[src/rtl/iir_chan_sched.sv]
// iir_chan_sched: round-robin scheduler in front of one shared shift-add unit.
// It evaluates y = x + y/2 + y/16 for up to CH channels, one sample at a time.
// Each channel's recursive state lives in a small register file.
//
// Handshake: a channel raises req[c] and holds req[c] and its x_bus slice
// stable until it sees ack[c], a one-cycle registered pulse issued on the
// grant edge. If req[c] is still high in the cycle after ack, that counts as
// a new request. Dropping req[c] before ack withdraws the request and has no
// side effects. y_valid is a one-cycle pulse with no back-pressure; y_out and
// y_ch are valid only while it is high.
module iir_chan_sched #(
    parameter int W  = 14,
    parameter int CH = 4,
    localparam int CW = $clog2(CH)
) (
    input  logic                  clk,
    input  logic                  reset,
    input  logic [CH-1:0]         req,
    input  logic [CH*(W+1)-1:0]   x_bus,
    input  logic                  flush,
    output logic [CH-1:0]         ack,
    output logic                  busy,
    output logic [W:0]            y_out,
    output logic [CW-1:0]         y_ch,
    output logic                  y_valid,
    output logic [1:0]            dbg_state_o
);

    typedef enum logic [1:0] {
        IDLE  = 2'd0,
        ADD1  = 2'd1,
        ADD2  = 2'd2,
        WRITE = 2'd3
    } state_t;

    state_t state_q, state_d;

    logic [CW-1:0]        ptr_q, ptr_d;
    logic [CW-1:0]        ch_q, ch_d;
    logic signed [W:0]    x_q, x_d;
    logic signed [W:0]    y_q, y_d;
    logic signed [W:0]    acc_q, acc_d;
    logic [CH-1:0]        ack_q, ack_d;
    logic signed [W:0]    yout_q, yout_d;
    logic [CW-1:0]        ych_q, ych_d;
    logic                 yvalid_q, yvalid_d;
    logic signed [W:0]    mem_q [CH];

    logic                 clr_all;
    logic                 wr_en;
    logic                 gnt_found;
    logic [CW-1:0]        gnt_idx;
    logic [CW-1:0]        cand;

    // Round-robin search: the first requester at or after ptr+1 (mod CH) wins.
    always_comb begin
        gnt_found = 1'b0;
        gnt_idx   = '0;
        cand      = '0;
        for (int k = 1; k <= CH; k++) begin
            cand = CW'((int'(ptr_q) + k) % CH);
            if (!gnt_found && req[cand]) begin
                gnt_found = 1'b1;
                gnt_idx   = cand;
            end
        end
    end

    // Next-state and datapath control for the four-step sequence.
    always_comb begin
        state_d  = state_q;
        ptr_d    = ptr_q;
        ch_d     = ch_q;
        x_d      = x_q;
        y_d      = y_q;
        acc_d    = acc_q;
        ack_d    = '0;
        yout_d   = yout_q;
        ych_d    = ych_q;
        yvalid_d = 1'b0;
        clr_all  = 1'b0;
        wr_en    = 1'b0;
        case (state_q)
            IDLE: begin
                if (flush) begin
                    // flush beats any request arriving in the same cycle
                    clr_all = 1'b1;
                end else if (gnt_found) begin
                    x_d              = $signed(x_bus[int'(gnt_idx)*(W+1) +: (W+1)]);
                    y_d              = mem_q[gnt_idx];
                    ch_d             = gnt_idx;
                    ptr_d            = gnt_idx;
                    ack_d[gnt_idx]   = 1'b1;
                    state_d          = ADD1;
                end
            end
            ADD1: begin
                acc_d   = x_q + (y_q >>> 1);
                state_d = ADD2;
            end
            ADD2: begin
                acc_d   = acc_q + (y_q >>> 4);
                state_d = WRITE;
            end
            WRITE: begin
                // write-back lands on the same edge that returns to IDLE, so
                // an immediate re-grant of this channel reads the new state
                wr_en    = 1'b1;
                yout_d   = acc_q;
                ych_d    = ch_q;
                yvalid_d = 1'b1;
                state_d  = IDLE;
            end
            default: state_d = IDLE;
        endcase
    end

    // Control and datapath registers; ptr resets to CH-1 so channel 0 wins first.
    always_ff @(posedge clk or posedge reset) begin
        if (reset) begin
            state_q  <= IDLE;
            ptr_q    <= CW'(CH - 1);
            ch_q     <= '0;
            x_q      <= '0;
            y_q      <= '0;
            acc_q    <= '0;
            ack_q    <= '0;
            yout_q   <= '0;
            ych_q    <= '0;
            yvalid_q <= 1'b0;
        end else begin
            state_q  <= state_d;
            ptr_q    <= ptr_d;
            ch_q     <= ch_d;
            x_q      <= x_d;
            y_q      <= y_d;
            acc_q    <= acc_d;
            ack_q    <= ack_d;
            yout_q   <= yout_d;
            ych_q    <= ych_d;
            yvalid_q <= yvalid_d;
        end
    end

    // Per-channel filter state: cleared by reset or flush, updated in WRITE.
    always_ff @(posedge clk or posedge reset) begin
        if (reset) begin
            for (int i = 0; i < CH; i++) mem_q[i] <= '0;
        end else if (clr_all) begin
            for (int i = 0; i < CH; i++) mem_q[i] <= '0;
        end else if (wr_en) begin
            mem_q[ch_q] <= acc_q;
        end
    end

    assign ack         = ack_q;
    assign busy        = (state_q != IDLE);
    assign y_out       = yout_q;
    assign y_ch        = ych_q;
    assign y_valid     = yvalid_q;
    assign dbg_state_o = state_q;

endmodule

[config.mk]
export PLATFORM = asap7
export DESIGN_NAME = iir_chan_sched
export DESIGN_NICKNAME = d
export VERILOG_FILES = /design/src/rtl/iir_chan_sched.sv
export SDC_FILE = /design/constraint.sdc
export NUM_CORES = 1
export LEC_CHECK = 0
export BUFFER_PORTS_ARGS = -buffer_cell BUFx3_ASAP7_75t_R
export CORE_MARGIN = 0.5
export CORE_UTILIZATION = 45
export CORNER = TC
export DETAILED_ROUTE_END_ITERATION = 12
export PLACE_DENSITY = 0.65
export REMOVE_ABC_BUFFERS = 1
export SYNTH_ARGS = -nofsm -noshare
export SYNTH_HDL_FRONTEND = slang
export SYNTH_SLANG_ARGS = --single-unit
[constraint.sdc]
# times in ps, capacitances in fF
create_clock -name clk -period 1320 [get_ports clk]
set_input_delay 132 -clock clk [delete_from_list [all_inputs] [get_ports clk]]
set_output_delay 132 -clock clk [all_outputs]
set_load 10 [all_outputs]
Word level (Yosys, flattened, before mapping):

Index checks and enable logic that the tools add are counted.

* register bits after elaboration: 133
* bits in latches: 0
* bits in writable memories: 0
* ROM bits: 0
* input port bits: 67
* output and inout port bits: 25
* logic and storage cells: 89
* memories kept: 0

* add/sub/neg operators: 6
* $mul: 1
* divide/modulo/power cells: 0
* order comparisons: 9
* eq/ne operators: 5
* shifts and indexed selects: 1
* muxes and demuxes: 36
* bitwise operators: 3
* reduce and logical (&&, ||, !) cells: 14

Operators by type and width (count)
* 2-to-1 mux 60 bit: 2
* bitwise mux 60 bit: 1
* indexed part select 60 x 7 -> 15 bit: 1
* 2-to-1 mux 15 bit: 3
* binary-select mux 15 bit (select 2 bit): 1
* demux 15 bit (select 2 bit): 1
* case mux 15 bit (2 select lines): 1
* adder 15 x 11 -> 15 bit: 1
* adder 15 x 14 -> 15 bit: 1
* < comparator 2 x 3 -> 1 bit, second input constant: 5
* 2-to-1 mux 1 bit: 12
* 2-to-1 mux 2 bit: 6
* 2-to-1 mux 4 bit: 3
* binary-select mux 1 bit (select 2 bit): 4
* case mux 2 bit (4 select lines): 1
* >= comparator 3 bit, second input constant: 2
* multiplier 2 x 4 -> 6 bit, second input constant: 1
* NOT 2 -> 3 bit: 2
* nonzero test 2 bit: 3
* logical AND 1 bit: 5
* adder 2 x 1 -> 2 bit, second input constant: 2
* adder 2 bit, second input constant: 2
* equality test 2 bit, second input constant: 2
* inequality test 2 bit, second input constant: 2
* 9 further kinds: 11

Longest topological paths before layout:

Gate-level depths: netlist of the first run.

* depth after elaboration: 20
* depth in mapped cells: 10
* mapped depth without buffers: 9

Worst setup path before layout of the first run:

OpenSTA, ideal clock, no wires.

* path type: register -> register
* start: reg acc_q[1]
* end: reg acc_q[12]
* library setup time: 22.0 ps
* data arrival time: 358.9 ps
* data required time: 1298.0 ps
* slack: 939.0 ps
* cell stages (with the launch flop): 10
* buffers on the path: 0
* clock period less this slack: 381.0 ps
* cells stage by stage: DFFASRHQNx1 INVx1 FAx1 MAJx2 MAJx2 OA211x2 OA211x2 AO21x2 NAND3x1 AND5x2

* cells in the longest elaborated chain, start to end: 2

Ends and longest elaborated chain
* from (decl): line 42 `logic signed [W:0] acc_q, acc_d;`
* from (signal assigned): line 126 `acc_q <= '0;`
* from (signal assigned): line 137 `acc_q <= acc_d;`
* adder 15 x 11 -> 15 bit: line 102 `acc_d = acc_q + (y_q >>> 4);`
* case mux 15 bit (2 select lines): line 83 `case (state_q)`

Every way passes these cells.
A chain may end at the register's enable or synchronous reset.

Worst setup path in the final report of the first run:

* start: reg state_q[0] (netlist: dbg_state_o[0])
* end: reg mem_q[48] (netlist name)

* cells in the longest elaborated chain, start to end: 3
* elaborated cells on any way between the ends: 6
* those cells by class: 1 x eq/ne; 3 x mux; 2 x reduce/logical

Ends and longest elaborated chain
* from (decl): line 36 `state_t state_q, state_d;`
* from (signal assigned): line 132 `state_q <= state_d;`
* equality test 2 bit / logical NOT 2 bit (equally long branches): line 83
* 2-to-1 mux 1 bit: line 83
* nonzero test 2 bit (no source line) / 2-to-1 mux 60 bit (equally long branches)
* to (signal, indexed assignment): line 152 `mem_q[ch_q] <= acc_q;`
* to (decl): line 47 `logic signed [W:0] mem_q [CH];`

Parallel ways exist; a longest one is shown, timed or not.

==> flow_summary.ini, run 1 <==
[yosys]
ys_seq_elements = 128
synth_top_area_frac = 0.3980
yosys_warnings = 1
synth_cells = 845
synth_xor_area_frac = 0.06554
synth_adder_area_share = 0.01411
async_reset_ff_frac = 1.000
syn_area_sq_um = 121.9
yosys.area.top_type = DFFASRHQNx1
synthTopCellsByCount = 128 x DFFASRHQNx1, 103 x NAND2x1, 71 x OA211x2
synth_flop_cell = DFFASRHQNx1
yosysMostFrequentCell = DFFASRHQNx1
yosysSeqAreaShare = 0.3980
synth_compound_area_frac = 0.2550
synth_comb_area_leader = compound AO/OA/AOI/OAI gates
synthTopCellsByArea = DFFASRHQNx1 40%, NAND2x1 7.4%, OA211x2 6.8%
synthDistinctLibCells = 44
syn_avg_cell_area_sq_um = 0.1443
synth_simple_gate_area_frac = 0.1958

[floorplanning]
die_x_microns = 17.46
dieArea_sq_um = 304.8
die_h_microns = 17.46
ios = 92
placementRows = 60
start_util = 0.4584
fp.coreArea_sq_um = 265.9

[sta]
rsz0062_at_grt = no
clock.fmax_mhz = 2070
tightest_slew_ps = 268.3
worst_slew_margin_rel = 0.1617
period_minus_slack_ps = 483.2
tns_ps = 0
setup_viol = 0
slew_viol_final = 0
finClkSkew_ps = 6.444
fin_hold_ws_ps = 68.99
fin_crit_sh = 0.3661
finalHoldViolCount = 0

[run]
drv_cap = 0

[pwr]
leakagePower_nw = 92.43
power_density_nw_per_um2 = 6762
power.total_mw = 0.9368
ir_worst_vdd_mv = 3.170

[route]
wl_m4_microns = 224
wl_m3_microns = 1261
drt_wl_total_microns = 2617
vias = 8716
remaining_drc_errors = 0
wl_per_cell_microns = 2.282
dr.max_layer_used = M5
first_pass_iters = 4
drt_iter0_drc = 233
drt.antenna.violating_nets = 0
via_per_inst = 7.599
wl_m2_microns = 1067

[cts]
ctsResizeCount = 0
clk_pin_slew_worst_paths_ps = 16
root_buffer = BUFx4
postCtsSetupBuffers = 0
clock_latency_ps = 85
cts_tree = done
h-tree-depth = 4
hold_buffers = 0
cts_sinks = 128
cts_buffer_depth = 2
numCtsBuffers = 17

[setup_path]
end_kind = register
crit_type = reg2reg
crit_required_ps = 1382
cp.arrival_ps = 545
cp_max_fo = 36
critPathLaunchType = register

[global_routing]
grt_pass1_vias = 7825
globalRouteTotalUtil = 0.1045
grt_overflow = 0
grt_max_degree = 77
grt_pass1_wl_microns = 4037

[finish]
fill_cells = 1383
fin_cells = 1147
final_util = 0.5209
areaGrowthSynthToFinish_pct = 13.65
drive_gt1_frac = 0.3924
nets = 1084
antennaDiodeCount = 0

[placed_design]
dpl.hpwl_microns = 1792
numPortBuffers = 91
place_congestion = 0.5580
placed_cells = 1116

[run_status]
status = completed

[min_path]
hp-class = reg2reg
-- layer usage --
metal,global-route usage,vias up
M7,0,-
M6,0,0
M5,0.01916,0
M4,0.02307,90
M3,0.2013,526
M2,0.2712,4960
M1,-,3140
-- path summary, 6_finish.rpt --
path | start | end | slack, ps | cells after the start
max reg2reg | dbg_state_o[0]$_DFFE_PP0P_ | mem_q[48]$_DFFE_PP0P_ | 837 | 4
max in group asynchronous | reset | ptr_q[0]$_DFFE_PP1P_ | 1045 | 3
min | ptr_q[1]$_DFFE_PP1P_ | ptr_q[1]$_DFFE_PP1P_ | 69 | 1
min reg2reg | ptr_q[1]$_DFFE_PP1P_ | ptr_q[1]$_DFFE_PP1P_ | 69 | 1
max | dbg_state_o[0]$_DFFE_PP0P_ | mem_q[48]$_DFFE_PP0P_ | 837 | 4
min in group asynchronous | reset | y_valid$_DFF_PP0_ | 76 | 2
-- cell type report --
type                    count  area (sq um)  share of cell area
inverters                  64         2.858             0.02063
clock inverters            13         1.516             0.01095
tie cells                 128         5.599             0.04041
multi-input cells         581         64.66              0.4667
repair buffers             95         8.311             0.05999
well taps                 120         3.499             0.02526
flip-flops and latches    128         48.52              0.3502
clock buffers              18         3.572             0.02578
-- logic make-up (layout without fill, tap and decap cells) --
family | after synthesis | in the layout
AND/OR/NAND/NOR | 262 | 262
AO/OA/AOI/OAI | 258 | 258
buffers and inverters | 135 | 190
flip-flops | 128 | 128
XOR/XNOR | 49 | 49
adder cells (fa/ha/maj) | 12 | 12
other | 1 | 128
-- power breakdown --
part	internal (mW)	switching, mW
sequential	0.179	0.0806
clock	0.0618	0.0547
combinational	0.291	0.270
total	0.532	0.405
-- sequential cells by signal, indices dropped and copies added (netlist names) --
| name | count |
|---|---|
| ack | 4 |
| acc_q | 15 |
| y_out | 15 |
| y_q | 14 |
| y_valid | 1 |
| ch_q | 2 |
| ptr_q | 2 |
| mem_q | 56 |
| dbg_state_o | 2 |
| y_ch | 2 |
| x_q | 15 |
-- placed cells by master, fill, tap and decap left out, drive strengths merged, types with 8 or more instances in the layout --
| cell | instances |
|---|---|
| NOR2 | 31 |
| MAJ | 10 |
| AOI21 | 24 |
| XNOR2 | 30 |
| AO222 | 15 |
| TIEHI | 128 |
| XOR2 | 19 |
| OA222 | 18 |
| DFFASRHQN | 128 |
| OR2 | 10 |
| INV | 76 |
| BUF | 113 |
| OAI21 | 8 |
| OR3 | 19 |
| OA21 | 34 |
| AND2 | 67 |
| AND3 | 13 |
| AO21 | 61 |
| NAND2 | 103 |
| OA211 | 71 |
-- critical path, stage by stage (launching register included) --
cell	delay [ps]
DFFASRHQNx1	117
OR2x2	54
INVx2	75
AND3x1	142
OA211x2	58
-- stage by stage --
step	setup WS, ps	area, sq um
after floorplan	699.0	121.6
after global placement	846.3	133.5
after detailed placement	835.8	133.5
after CTS	838.8	138.5
after global routing	809.2	138.5
final	836.8	138.5
Note: power is estimated with default switching activity, not from simulation.
==> run 2: changes to the inputs <==
--- a/config.mk
+++ b/config.mk
@@ -10,7 +10,7 @@
 export CORE_UTILIZATION = 45
 export CORNER = TC
 export DETAILED_ROUTE_END_ITERATION = 12
-export PLACE_DENSITY = 0.65
+export PLACE_DENSITY = 0.68
 export REMOVE_ABC_BUFFERS = 1
 export SYNTH_ARGS = -nofsm -noshare
 export SYNTH_HDL_FRONTEND = slang
==> constraint.sdc (replaced) <==
# times in ps, capacitances in fF
create_clock -name clk -period 430 [get_ports clk]
set_input_delay 43 -clock clk [delete_from_list [all_inputs] [get_ports clk]]
set_output_delay 43 -clock clk [all_outputs]
set_load 10 [all_outputs]
==> run 2 against run 1 <==
Utilization rose by 1.3 points. Via count up 2.0%. Die area unchanged. Sequential share of layout area down 0.88 points. Clock power rose to 3.1 times the previous value. Largest power group unchanged. Register-to-register slack worse by 790 ps.
==> flow_summary.ini, run 2 (synthesis gave the netlist of run 1 again) <==
[run_status]
status = completed

[pwr]
leakagePower_nw = 96.88
p_int_mw = 1.668
clkPwrFrac = 0.122
sequentialPowerShare = 0.253
swShare = 0.4300
power_density_nw_per_um2 = 20600
p_sw_mw = 1.259
ir_worst_vdd_mv = 9.579
share_comb_of_total_power = 0.625

[cts]
postCtsSetupBuffers = 0
numCtsBuffers = 17
h-tree-depth = 4
cts_tree = done
clock_latency_ps = 87
ctsResizeCount = 0
cts_sinks = 128
clk_pin_slew_worst_paths_ps = 17
cts_buffer_depth = 2
root_buffer = BUFx4

[floorplanning]
dieArea_sq_um = 304.8
placementRows = 60
fp.coreArea_sq_um = 265.9
ios = 92
die_h_microns = 17.46
start_util = 0.4584
die_x_microns = 17.46

[placed_design]
numPortBuffers = 91
dpl.hpwl_microns = 1857
post_dp_cell_area_sq_um = 135.7
place_congestion = 0.5593

[finish]
final_util = 0.5343
nets = 1123
final_cell_mix = 128 x DFFASRHQNx1, 128 x TIEHIx1, 112 x BUFx3, 103 x NAND2x1, 71 x OA211x2
largest-register = mem_q
seq_area_sq_um = 48.52
antennaDiodeCount = 0
largest_register_ffs = 56
fill_cells = 1342
design_area_sq_um = 142.1
areaGrowthSynthToFinish_pct = 16.57
drive_gt1_frac = 0.4152
multi_input_area_sq_um = 64.66

[sta]
slew_viol_final = 0
period_minus_slack_ps = 388.1
finalHoldViolCount = 0
fin_crit_sh = 0.9025
rsz0062_at_grt = no
clock.fmax_mhz = 2577
worst_slew_margin_rel = 0.2879
finClkSkew_ps = 8.352
tightest_slew_ps = 227.9
setup_viol = 0

[route]
drt_wl_total_microns = 2627
first_pass_iters = 4
drt.antenna.violating_nets = 0
wl_per_cell_microns = 2.213
remaining_drc_errors = 0
vias = 8886
drt_iter0_drc = 231
via_per_inst = 7.486

[setup_path]
cp.arrival_ps = 452
critPathLaunchType = register
r2r_cells = 9
worstPathCellList = INVx1 -> FAx1 -> MAJx2 -> MAJx2 -> OA211x2 -> OA211x2 -> AO21x2 -> NAND3x1 -> AND5x2
cpPeakStageDelay_ps = 61
r2r_slack_ps = 42
end_kind = register
crit_required_ps = 494
timing.rr.start = acc_q[1]$_DFFE_PP0P_
slowest_stage = DFFASRHQNx1
worstReg2RegEnd = acc_q[12]$_DFFE_PP0P_
cp_max_fo = 6
crit_type = reg2reg
cp_top_family = adder cells
crit_buf_inv = 1
cp.depth = 9

[global_routing]
grt_max_degree = 78
grt_pass1_vias = 7992
globalRouteTotalUtil = 0.1044
grt_pass1_wl_microns = 4074
grt_overflow = 0

[min_path]
hp-class = in2async

[run]
drv_cap = 0
run 2: layout make-up:
type,instances,area share
Clock inverter,13,0.01067
Sequential cell,128,0.3415
Inverter,64,0.02011
Tie cell,128,0.03940
Clock buffer,19,0.02545
Tap cell,120,0.02463
Multi-Input combinational cell,581,0.4551
Timing Repair Buffer,134,0.08321
run 2: what timing repair did:
item                                    in CTS  in global routing
hold buffers                                 4                 13
endpoints found under the setup margin       0                  0
hold endpoints to repair                    26                  8
run 2: power by group through the flow:
stage	logic, mW	clock network (mW)	registers (mW)
finish	1.83	0.357	0.740
global route	1.90	0.372	0.752
global placement	1.80	0	0.744
detailed placement	1.81	0	0.746
CTS	1.82	0.361	0.739
floorplan	1.51	0	0.752
run 2: worst max-delay path by stage:
stage | endpoint | start | slack [ps]
6_report | acc_q[12]$_DFFE_PP0P_ | acc_q[1]$_DFFE_PP0P_ | 42
4_1_cts | acc_q[12]$_DFFE_PP0P_ | acc_q[1]$_DFFE_PP0P_ | 45
3_5_place_dp | acc_q[12]$_DFFE_PP0P_ | acc_q[1]$_DFFE_PP0P_ | 48
5_1_grt | acc_q[12]$_DFFE_PP0P_ | acc_q[1]$_DFFE_PP0P_ | 30
2_1_floorplan | ptr_q[0]$_DFFE_PP1P_ | reset | -102
3_3_place_gp | acc_q[12]$_DFFE_PP0P_ | acc_q[1]$_DFFE_PP0P_ | 55
run 2: tightest hold or removal path, cell delays in order:
cell and delay [ps]:
BUFx2 15, BUFx3 18, INVx4 51
run 2: per-stage QoR:
| step | setup TNS (ps) | instances | hold WS, ps | setup slack [ps] | power, mW |
|---|---|---|---|---|---|
| after floorplan | -203.9 | 901 | 62.12 | -102.0 | 2.261 |
| after global placement | 0 | 1138 | 67.76 | 55.37 | 2.544 |
| after detailed placement | 0 | 1138 | 69.08 | 48.20 | 2.556 |
| after CTS | 0 | 1174 | 1.659 | 45.03 | 2.917 |
| after global routing | 0 | 1187 | 0.2600 | 29.95 | 3.028 |
| final | 0 | 1187 | 0.2119 | 41.91 | 2.927 |
run 2: per-layer routing:
layer,up-vias,global-route usage,routed length (microns),share of wire
M7,-,0,0,0
M6,0,0,0,0
M5,0,0.01796,58,0.022
M4,77,0.02630,231,0.088
M3,548,0.2082,1312,0.50
M2,5044,0.2605,1024,0.39
M1,3217,-,-,-
